File: config.mk
export PLATFORM = asap7
export DESIGN_NAME = alu_operand_sequencer_flat
export DESIGN_NICKNAME = d
export VERILOG_FILES = /design/src/rtl/alu_operand_sequencer_if.sv /design/src/rtl/alu_operand_sequencer.sv /design/src/flat_wrapper.sv
export SDC_FILE = /design/constraint.sdc
export NUM_CORES = 1
export LEC_CHECK = 0
export ABC_AREA = 1
export BUFFER_PORTS_ARGS = -buffer_cell BUFx2_ASAP7_75t_R
export CAP_MARGIN = 20
export CORE_MARGIN = 1.5
export CORE_UTILIZATION = 25
export CORNER = BC
export DETAILED_ROUTE_END_ITERATION = 8
export PLACE_DENSITY_LB_ADDON = 0.25
export SETUP_SLACK_MARGIN = 30.0
export SLEW_MARGIN = 10
export SYNTH_ARGS = -nofsm -noshare
export SYNTH_HDL_FRONTEND = slang
export SYNTH_SLANG_ARGS = --single-unit
File: constraint.sdc
# times in ps, capacitances in fF
create_clock -name Clock -period 510 [get_ports Clock]
set_clock_uncertainty 5 [all_clocks]
set_input_delay 51 -clock Clock [delete_from_list [all_inputs] [get_ports Clock]]
set_output_delay 51 -clock Clock [all_outputs]
set_load 2 [all_outputs]
File: src/rtl/alu_operand_sequencer_if.sv
// ---------------------------------------------------------------------------
// alu_operand_sequencer_if
//   Host instruction port of the ALU operand sequencer.
//   Instr_valid / Instr / Instr_ready form a valid/ready handshake. Done is a
//   one-cycle pulse returned to the host when the instruction's register write
//   is committed.
//   Modports:
//     master - the host (drives Instr_valid, Instr; observes Instr_ready, Done)
//     slave  - the sequencer (the reverse)
// ---------------------------------------------------------------------------
interface alu_operand_sequencer_if;
    logic        Instr_valid;
    logic [15:0] Instr;
    logic        Instr_ready;
    logic        Done;

    modport master (
        output Instr_valid,
        output Instr,
        input  Instr_ready,
        input  Done
    );

    modport slave (
        input  Instr_valid,
        input  Instr,
        output Instr_ready,
        output Done
    );
endinterface

File: src/rtl/alu_operand_sequencer.sv
// ---------------------------------------------------------------------------
// alu_operand_sequencer
//   Front/back end for a 16-bit registered ALU/shifter. Holds an 8 x DATA_W
//   register file, accepts one instruction at a time from the host port,
//   presents registered ALU_control/Ainput/Binput to the ALU and writes the
//   ALU's registered Shift_output back into the destination register.
//   A load-immediate instruction initialises registers directly.
//
//   Instruction word:
//     Instr[15]=0 (ALU op): [14:12] ALU_control, [11:9] dst, [8:6] srcA,
//                           [5:3] srcB, [2:0] don't care
//     Instr[15]=1 (LOADI) : [14:12] dst, [11:0] immediate (zero-extended)
//
//   Ports:
//     Clock         rising-edge clock shared with the ALU
//     Reset_n       asynchronous active-low reset
//     host          instruction handshake (alu_operand_sequencer_if.slave)
//     ALU_control   to ALU: [2:1] operation, [0] shift left by one
//     Ainput/Binput to ALU operands
//     Shift_output  from ALU, valid one clock after operands are applied
//     Rd_addr       debug read address
//     Rd_data       combinational read of register Rd_addr
//     Zero_flag     (only with ALU_SEQ_ZFLAG_EN) last written value was zero
//
//   Optional feature macro: ALU_SEQ_ZFLAG_EN adds the Zero_flag output.
// ---------------------------------------------------------------------------
module alu_operand_sequencer #(
    parameter int                DATA_W    = 16,
    parameter bit                ZERO_REG  = 1'b1,
    parameter logic [DATA_W-1:0] REG_RESET = '0
) (
    input  logic                     Clock,
    input  logic                     Reset_n,
    alu_operand_sequencer_if.slave   host,
    output logic [2:0]               ALU_control,
    output logic [DATA_W-1:0]        Ainput,
    output logic [DATA_W-1:0]        Binput,
    input  logic [DATA_W-1:0]        Shift_output,
    input  logic [2:0]               Rd_addr,
    output logic [DATA_W-1:0]        Rd_data
`ifdef ALU_SEQ_ZFLAG_EN
    ,
    output logic                     Zero_flag
`endif
);

    typedef enum logic [1:0] {
        IDLE = 2'd0,
        EXEC = 2'd1,
        WB   = 2'd2,
        LOAD = 2'd3
    } state_e;

    state_e            state_q, state_d;
    logic [2:0]        alu_ctrl_q, alu_ctrl_d;
    logic [DATA_W-1:0] a_q, a_d;
    logic [DATA_W-1:0] b_q, b_d;
    logic [2:0]        dst_q, dst_d;
    logic [11:0]       imm_q, imm_d;

    // Committing a write this cycle (WB or LOAD) and the value being written.
    logic              commit;
    logic [DATA_W-1:0] wr_val;

    // Architectural view of each register: r0 reads as zero when ZERO_REG
    // is set, regardless of what its storage holds.
    logic [DATA_W-1:0] reg_view [8];

    assign commit = (state_q == WB) || (state_q == LOAD);
    assign wr_val = (state_q == LOAD) ? DATA_W'(imm_q) : Shift_output;

    // ------------------------------------------------------------------
    // Register file: one word per generate slot so each word has exactly
    // one driver. Writes to r0 are dropped when ZERO_REG is set.
    // ------------------------------------------------------------------
    for (genvar gi = 0; gi < 8; gi++) begin : g_reg
        logic [DATA_W-1:0] word_q, word_d;

        always_comb begin
            word_d = word_q;
            if (commit && (dst_q == 3'(gi)) && !(ZERO_REG && (gi == 0))) begin
                word_d = wr_val;
            end
        end

        always_ff @(posedge Clock or negedge Reset_n) begin
            if (!Reset_n) begin
                word_q <= REG_RESET;
            end else begin
                word_q <= word_d;
            end
        end

        assign reg_view[gi] = (ZERO_REG && (gi == 0)) ? '0 : word_q;
    end

    // ------------------------------------------------------------------
    // Control FSM, next-state and operand capture. Operands are sampled
    // from the register file on the accept edge, before any writeback of
    // the same instruction, so dst may alias a source.
    // ------------------------------------------------------------------
    always_comb begin
        state_d    = state_q;
        alu_ctrl_d = alu_ctrl_q;
        a_d        = a_q;
        b_d        = b_q;
        dst_d      = dst_q;
        imm_d      = imm_q;

        case (state_q)
            IDLE: begin
                if (host.Instr_valid) begin
                    if (host.Instr[15]) begin
                        state_d = LOAD;
                        dst_d   = host.Instr[14:12];
                        imm_d   = host.Instr[11:0];
                    end else begin
                        state_d    = EXEC;
                        alu_ctrl_d = host.Instr[14:12];
                        dst_d      = host.Instr[11:9];
                        a_d        = reg_view[host.Instr[8:6]];
                        b_d        = reg_view[host.Instr[5:3]];
                    end
                end
            end
            EXEC:    state_d = WB;
            WB:      state_d = IDLE;
            LOAD:    state_d = IDLE;
            default: state_d = IDLE;
        endcase
    end

    always_ff @(posedge Clock or negedge Reset_n) begin
        if (!Reset_n) begin
            state_q    <= IDLE;
            alu_ctrl_q <= '0;
            a_q        <= '0;
            b_q        <= '0;
            dst_q      <= '0;
            imm_q      <= '0;
        end else begin
            state_q    <= state_d;
            alu_ctrl_q <= alu_ctrl_d;
            a_q        <= a_d;
            b_q        <= b_d;
            dst_q      <= dst_d;
            imm_q      <= imm_d;
        end
    end

    assign host.Instr_ready = (state_q == IDLE);
    assign host.Done        = commit;
    assign ALU_control      = alu_ctrl_q;
    assign Ainput           = a_q;
    assign Binput           = b_q;
    assign Rd_data          = reg_view[Rd_addr];

`ifdef ALU_SEQ_ZFLAG_EN
    // Reflects the value written, even when the write to r0 is dropped.
    logic zflag_q, zflag_d;

    always_comb begin
        zflag_d = zflag_q;
        if (commit) begin
            zflag_d = (wr_val == '0);
        end
    end

    always_ff @(posedge Clock or negedge Reset_n) begin
        if (!Reset_n) begin
            zflag_q <= 1'b0;
        end else begin
            zflag_q <= zflag_d;
        end
    end

    assign Zero_flag = zflag_q;
`endif

endmodule

File: src/flat_wrapper.sv
// flat-port wrapper written by rule: the top's interface ports become plain ports
module alu_operand_sequencer_flat 
#(
    parameter int                DATA_W    = 16,
    parameter bit                ZERO_REG  = 1'b1,
    parameter logic [DATA_W-1:0] REG_RESET = '0
)
  (Clock, Reset_n, ALU_control, Ainput, Binput, Shift_output, Rd_addr, Rd_data, host_Instr_valid, host_Instr, host_Instr_ready, host_Done);
  alu_operand_sequencer_if host_i ();
  input  logic Clock;
  input  logic Reset_n;
  output logic [2:0] ALU_control;
  output logic [DATA_W-1:0] Ainput;
  output logic [DATA_W-1:0] Binput;
  input  logic [DATA_W-1:0] Shift_output;
  input  logic [2:0] Rd_addr;
  output logic [DATA_W-1:0] Rd_data;
  input wire logic [$bits(host_i.Instr_valid)-1:0] host_Instr_valid;
  input wire logic [$bits(host_i.Instr)-1:0] host_Instr;
  output wire logic [$bits(host_i.Instr_ready)-1:0] host_Instr_ready;
  output wire logic [$bits(host_i.Done)-1:0] host_Done;
  assign host_i.Instr_valid = host_Instr_valid;
  assign host_i.Instr = host_Instr;
  assign host_Instr_ready = host_i.Instr_ready;
  assign host_Done = host_i.Done;
  alu_operand_sequencer #(.DATA_W(DATA_W), .ZERO_REG(ZERO_REG), .REG_RESET(REG_RESET)) u_core (.Clock(Clock), .Reset_n(Reset_n), .host(host_i), .ALU_control(ALU_control), .Ainput(Ainput), .Binput(Binput), .Shift_output(Shift_output), .Rd_addr(Rd_addr), .Rd_data(Rd_data));
endmodule
# == Yosys cells after proc, flatten, opt, wreduce, memory -nomap -nowiden ==
# Index checks and enable logic that the tools add are counted.
# classes
n_lt_le_gt_ge,3
eq_ne,11
n_mux,14
bitwise_logic,4
reduce_logical,13
# ops
op,n
$bmux 16 s3,3
$mux 16,7
$eq 3x3->1 const B,4
$ge 4x4->1 const B,3
$not 3->4,3
$logic_and 1x1->1,7
$eq 3x2->1 const B,2
$pmux 2 s3,1
$reduce_and 3->1,2
$eq 2x2->1 const B,2
$mux 2,2
$eq 3x1->1 const B,1
$mux 3,1
$eq 2x1->1 const B,1
$logic_not 2->1,1
$ne 2x2->1 const B,1
$reduce_and 2->1,1
$reduce_or 2->1,1
$logic_or 1x1->1,1
$not 1->1,1
# totals
register_bits,164
in_bits,38
out_inout_bits,53

# == Longest topological paths before layout ==
# Gate-level depths: netlist (run 1).
# depth
word_depth,4
ltp_mapped,7
depth_no_buf,5

# == Worst setup path before layout (run 1) ==
# OpenSTA, ideal clock, no wires.
# synth_timing
path_kind,input to output
start,in Rd_addr[2]
end,out Rd_data[10]
arrival_time_ps,160.5
required_time_ps,454.0
slack_ps,293.5
path_stages,5
cell_sequence,BUFx3 INVx1 BUFx3 OAI21x1 NAND2x1
# synth_between
elab_chain_len,4
# synth_rtl
element,line_no,text
from (decl),flat_wrapper.sv:16,input logic [2:0] Rd_addr;
$not 3->4 (implied by the code),alu_operand_sequencer.sv:156,assign Rd_data = reg_view[Rd_addr];
$bmux 16 s3,alu_operand_sequencer.sv:156,
$mux 16 (implied by the code) (2 in a row),alu_operand_sequencer.sv:156,
to (decl),flat_wrapper.sv:17,output logic [DATA_W-1:0] Rd_data;
# No other way between the ends. The select of a mux whose other input is x is not followed.

# == Final worst setup path (run 1) ==
# layout_timing
start,in Rd_addr[2]
end,out Rd_data[14]
# Same word-level chain as after synthesis.

==> impl_results.md, run 1 <==
- Status: finished clean
- Min-delay worst type: in2async
- RePlAce Congestion: about 0.55
- Worst Tran Pin Value: 222.3 ps
- Max Cap Viol: 0
- Worst path cell trace: BUFx2 -> INVx1 -> BUFx3 -> OAI21x1 -> NAND2x1 -> BUFx2
- TritonCTS clock tree: built
- VDD IR max: 3383 uV
- Count of yosys warnings during synthesis: 1
- Site Rows: just under 100
- Nets: between 1,500 and 2,000
- Setup-failing EPs final: 0
- RSZ-0062 raised after global routing: no
- Largest net degree at the start of global routing: 113
- Max Fclk: ~3.1 GHz
- Die area: approximately 860 sq um
- Hold_ws: between 4 and 5 ps
- ANT nets after route: 0
- Min Tclk post-route: 325.4 ps
- #FFs+latches synth: ~160
- Initial core utilization: 0.2526
- Fin. Hold Viols: 0
- Worst EP required: 454 ps
- Initial drt markers: 184
- Wirelength per Cell: ~2.8 um
- Slew margin rel.: 0.3053
- Layout Utilization: 0.2844
- CP most frequent cell: BUFx2
- DRC errors left: 0
- Crit. End Element: output pin
- Mapped Cells: between 1,000 and 1,500
- Placed cells: roughly 1,800
- Antenna diodes: 0
- Setup_tns: 0 ps
- Synthesized cell area: between 150 and 200 sq um
- Area grow syn2layout: 12.60%
- Syn avg cell area: roughly 0.12 sq um
- Unique masters post-synth: 21
- Insertion delay to the later sink of the worst-skew pair: approximately 64 ps
- IO Port Bufs: 90
- Crit-path max cell delay: 69 ps
- Post-DP HPWL: 3317 um
- Final Cell Area: between 150 and 200 sq um
- Max Slew Vio Count: 0
- Clock sink count: around 160
- Sequential element share of the synthesized area: 0.3566
- I/O pin cnt: 91
- Die width: between 20 and 30 um
- Pwr Density: ~14,000 nW/um^2
- Share of cells above drive strength 1: 0.1717
- GRT Util Overall: 0.07195
- Crit path kind: in2out
- Clock Path Buffers: 2
- Clk root buf: BUFx8
- DP Area: approximately 190 sq um
- CTS Buf Count: 17
- Die H: between 20 and 30 um
- Core Area: ~700 sq um
- Global route total overflow: 0
- Vias: ~13,000
- Via density: 7.024
- Worst path slowest cell: INVx1
- Crit share post-route: 0.6381
- Routed Wire Length: approximately 5100 um
- Cell leakage power: about 0.094 uW
- H-tree Lvls: 4
- Drt pass-1 iters: 4
- Vias in the first global route: 11,400
- Worst EP arrival: ~270 ps
- Global-route wire length before repair: 7402 um
- Crit Path Max Fanout: 17
- Clock transition at path regs: ~11 ps
- Crit start category: primary input
- Quantity of gates resized following cts: 0
- Finished Layout Cells: ~1,800
what timing repair did:
action | 4_1_cts | 5_1_grt
setup buffers | 0 | 0
hold endpoints to repair | 11 | 29
hold buffers | 11 | 1
registers in the layout, indices dropped and copies added (netlist names):
register,count
u_core.ALU_control,3
u_core.imm_q,12
u_core.g.word_q,112
u_core.dst_q,3
u_core.Binput,16
u_core.state_q,2
u_core.Ainput,16
path summary, 6_finish.rpt:
path / from / slack [ps] / to / depth (start not counted)
min: Reset_n / 4 / u_core.dst_q[1] / 3
max: Rd_addr[2] / 185 / Rd_data[14] / 6
min in group Clock: Shift_output[13] / 8 / u_core.g_reg[3].word_q[13] / 3
max in group asynchronous: Reset_n / 393 / u_core.g_reg[7].word_q[6] / 4
max reg2reg: u_core.dst_q[1] / 212 / u_core.g_reg[5].word_q[10] / 5
min reg2reg: u_core.Binput[11] / 42 / u_core.Binput[11] / 2
layer usage:
metal / GRT usage / vias to the layer above / wire length, um / share of wire
M1: - / 4664 / - / -
M2: 0.1693 / 7540 / 2075 / 0.40
M3: 0.1462 / 661 / 2551 / 0.50
M4: 0.01603 / 94 / 362 / 0.071
M5: 0.01810 / 0 / 143 / 0.028
M6: 0 / 0 / 0 / 0
M7: 0 / - / 0 / 0
Yosys cell counts:
cell type	instances	share of area
TIEHIx1	1	0.00025
NAND3x1	1	0.00092
AO21x1	101	0.051
AND3x1	18	0.0090
NOR3x1	1	0.00092
BUFx2	64	0.027
NAND2x1	206	0.10
NOR2x1	174	0.087
OA21x2	29	0.017
OAI21x1	192	0.13
BUFx6f	8	0.0067
NOR2x2	1	0.00084
AOI21x1	164	0.11
INVx4	1	0.00050
INVx2	5	0.0017
BUFx3	38	0.019
NAND2x2	6	0.0050
DFFASRHQNx1	164	0.36
AND2x2	77	0.039
INVx1	143	0.036
BUFx4f	1	0.00067
layout by cell type, fill, tap and decap left out:
cell type    Yosys  final
BUFx3           38     18
AOI21x1        164    164
AO21x1         101    101
INVx1          143    143
NAND3x1          1      1
DFFASRHQNx1    164    164
OAI21x1        192    192
NOR2x2           1      1
OA21x2          29     29
INVx5            0      1
INVx4            1      8
NAND2x2          6      6
TIEHIx1          1    164
AND3x1          18     18
BUFx8            0      5
AND2x2          77     77
BUFx16f          0     17
NAND2x1        206    206
BUFx6f           8      2
NOR2x1         174    174
BUFx2           64    101
INVx3            0      2
NOR3x2           0      1
BUFx12           0      2
INVx2            5      5
worst max-delay path, delay by kind of cell:
kind | cells | cell delay, ps
buffers and inverters | 4 | 160
AO/OA/AOI/OAI | 1 | 16
AND/OR/NAND/NOR | 1 | 12
kinds of logic (layout without fill, tap and decap cells):
kind of cell,Yosys count,count (layout),synth area share
AOI/OAI and AO/OA,486,486,0.3058
and+or+nand+nor,484,484,0.2460
buffers and inverters,260,304,0.09124
DFF,164,164,0.3566
other,1,164,0.0002509
power breakdown:
part           total (uW)  switching, uW  leakage (uW)  internal, uW
combinational        1220            740        0.0675           481
sequential            970            164        0.0197           806
clock                 591            232       0.00684           359
layout make-up:
cell class              count  area [sq um]
repair buffers            123         9.783
multi-input cells         970         96.34
tie cells                 164         7.173
fillers                  3251         493.9
clock buffers              22         6.240
flip-flops and latches    164         62.17
clock inverters            10        0.8602
inverters                 149         6.634
well taps                 243         7.086
stage by stage:
step	worst slack (ps)	total power, uW
6_report	184.6	2782
3_5_place_dp	156.9	2203
5_1_grt	171.7	2888
3_3_place_gp	161.1	2199
4_1_cts	185.5	2800
2_1_floorplan	293.5	1990
(Power assumes the default switching activity.)
==> run 2, diff against run 1 <==
==> constraint.sdc (replaced) <==
# times in ps, capacitances in fF
create_clock -name Clock -period 270 [get_ports Clock]
set_clock_uncertainty 5 [all_clocks]
set_input_delay 27 -clock Clock [delete_from_list [all_inputs] [get_ports Clock]]
set_output_delay 27 -clock Clock [all_outputs]
set_load 2 [all_outputs]
==> run 2 against run 1 <==
Cell area up 2.8%. Critical path depth down 3. Clock power up 91%. Sequential power up 89%. Register-to-register slack worse by 160 ps.
==> impl_results.md, run 2 (synthesis gave the netlist of run 1 again) <==
- Status: finished clean
- TritonCTS clock tree: built
- Clock Path Buffers: 2
- Flop pwr share: 0.346
- Crit. End Element: output pin
- Most frequent cells in the layout: 206 x NAND2x1, 192 x OAI21x1, 174 x NOR2x1
- Setup_tns: 0 ps
- M3 wire length: 2581 um
- Site Rows: 97
- VDD IR max: about 8000 uV
- Crit share post-route: 0.8308
- Wirelength per Cell: around 2.7 um
- Area grow syn2layout: 15.73%
- Initial drt markers: between 200 and 250
- Clock transition at path regs: between 10 and 15 ps
- DP Area: approximately 190 sq um
- Initial core utilization: 0.2526
- Switch Pwr: 2144 uW
- Clock power frac: 0.213
- Quantity of gates resized following cts: 0
- CP Launch Point: u_core.state_q[1]
- Slew margin rel.: 0.4490
- Vias: ~13,000
- Die width: 29.41 um
- Worst r2r dst: u_core.g_reg[4].word_q[7]
- Routed Wire Length: between 5000 and 6000 um
- Clock sink count: 164
- CP Capture Point: host_Instr_ready
- Crit path kind: reg2out
- Min Tclk post-route: about 220 ps
- GRT Util Overall: 0.07180
- Setup-failing EPs final: 0
- Setup bufs post-CTS: 0
- DR WL M4: ~310 um
- FF-to-FF Start: u_core.state_q[1]
- I/O pin cnt: 91
- ANT nets after route: 0
- Min-delay src: Shift_output[11]
- Die area: just under 900 sq um
- Max Fclk: about 4.5 GHz
- Antenna diodes: 0
- Internal power: between 3000 and 4000 uW
- R2r setup slk: slightly below 50 ps
- Min-delay worst type: in2reg
- Routed M2 length: 2072 um
- Max reg flops: approximately 110
- Clk root buf: BUFx8
- Nets: ~1,700
- Final Cell Area: just over 200 sq um
- Crit Path Max Fanout: 5
- Pwr Density: roughly 26,000 nW/um^2
- DRC errors left: 0
- Largest net degree at the start of global routing: 50
- Post-DP HPWL: between 3000 and 4000 um
- Vias in the first global route: 11,730
- Biggest register: u_core.g.word_q
- Register-to-Register Path Depth: 5
- Global route total overflow: 0
- Via density: roughly 6.9
- Sw Share: 0.4066
- Die H: 29.41 um
- Core Area: around 690 sq um
- Global-route wire length before repair: approximately 7400 um
- Cell leakage power: roughly 0.1 uW
- Drt pass-1 iters: 4
- Worst EP arrival: approximately 190 ps
- Worst Tran Pin Value: around 180 ps
- Max Cap Viol: 0
- Hold_buf cts: ~50
- Max Slew Vio Count: 0
- Worst EP required: 238 ps
- Commonest non-fill, non-tap cell in the layout: NAND2x1
- IO Port Bufs: 90
- RSZ-0062 raised after global routing: no
- Fin. Hold Viols: 0
- Insertion delay to the later sink of the worst-skew pair: between 60 and 70 ps
- CTS Buf Count: 17
- Highest routed layer: M5
- H-tree Lvls: 4
- Crit start category: flip-flop
- Share of cells above drive strength 1: 0.2020
- Combinational power share: 0.440
- RePlAce Congestion: ~0.55
-- run 2: changes by cell type in the layout (fill, tap and decap cells not counted), moves of 2 or more --
cell | before | now
BUFx3 | 18 | 26
BUFx2 | 101 | 139
BUFx6f | 2 | 20
INVx3 | 2 | 4
INVx4 | 8 | 5
BUFx8 | 5 | 2
-- run 2: power groups by stage --
stage          clock (uW)  combinational, uW  sequential [uW]
5_1_grt              1180               2450             1850
3_5_place_dp            0               2300             1850
3_3_place_gp            0               2290             1840
2_1_floorplan           0               1970             1790
6_report             1130               2320             1830
4_1_cts              1140               2340             1830
-- run 2: critical path, stage by stage, from the launching register on --
cell and delay, ps:
DFFASRHQNx1 63, NAND2x1 36, INVx2 11, BUFx2 18
-- run 2: area by class of cell --
cell class | count | area (sq um)
Clock buffer | 22 | 6.255
Clock inverter | 10 | 0.8456
Fill cell | 3279 | 488.4
Inverter | 149 | 6.634
Multi-Input combinational cell | 970 | 96.34
Sequential cell | 164 | 62.17
Tap cell | 243 | 7.086
Tie cell | 164 | 7.173
Timing Repair Buffer | 184 | 15.25
-- run 2: layer usage --
layer | GRT usage | vias up
M5 | 0.01681 | 0
M7 | 0 | -
M4 | 0.01581 | 80
M2 | 0.1665 | 7597
M1 | - | 4786
M6 | 0 | 0
M3 | 0.1490 | 599
-- run 2: worst min path at each step --
stage | slack [ps] | to | depth (start not counted)
floorplan | 5 | u_core.ALU_control[0] | 0
global placement | 39 | u_core.imm_q[0] | 2
detailed placement | 38 | u_core.ALU_control[2] | 2
CTS | 0.05 | u_core.g_reg[4].word_q[8] | 4
global route | 0.8 | u_core.g_reg[6].word_q[8] | 4
finish | 2 | u_core.g_reg[2].word_q[11] | 4
-- run 2: per-stage QoR --
step / hold WS [ps] / util / setup WS [ps] / power, uW / std cells
2_1_floorplan: 5.097 / - / 80.44 / 3759 / 1558
3_3_place_gp: 38.55 / 0.2769 / 60.30 / 4135 / 1825
3_5_place_dp: 38.45 / 0.2769 / 59.11 / 4148 / 1825
4_1_cts: 0.04569 / 0.2923 / 38.95 / 5310 / 1906
5_1_grt: 0.7872 / 0.2923 / 34.40 / 5483 / 1906
6_report: 2.375 / 0.2923 / 45.68 / 5273 / 1906
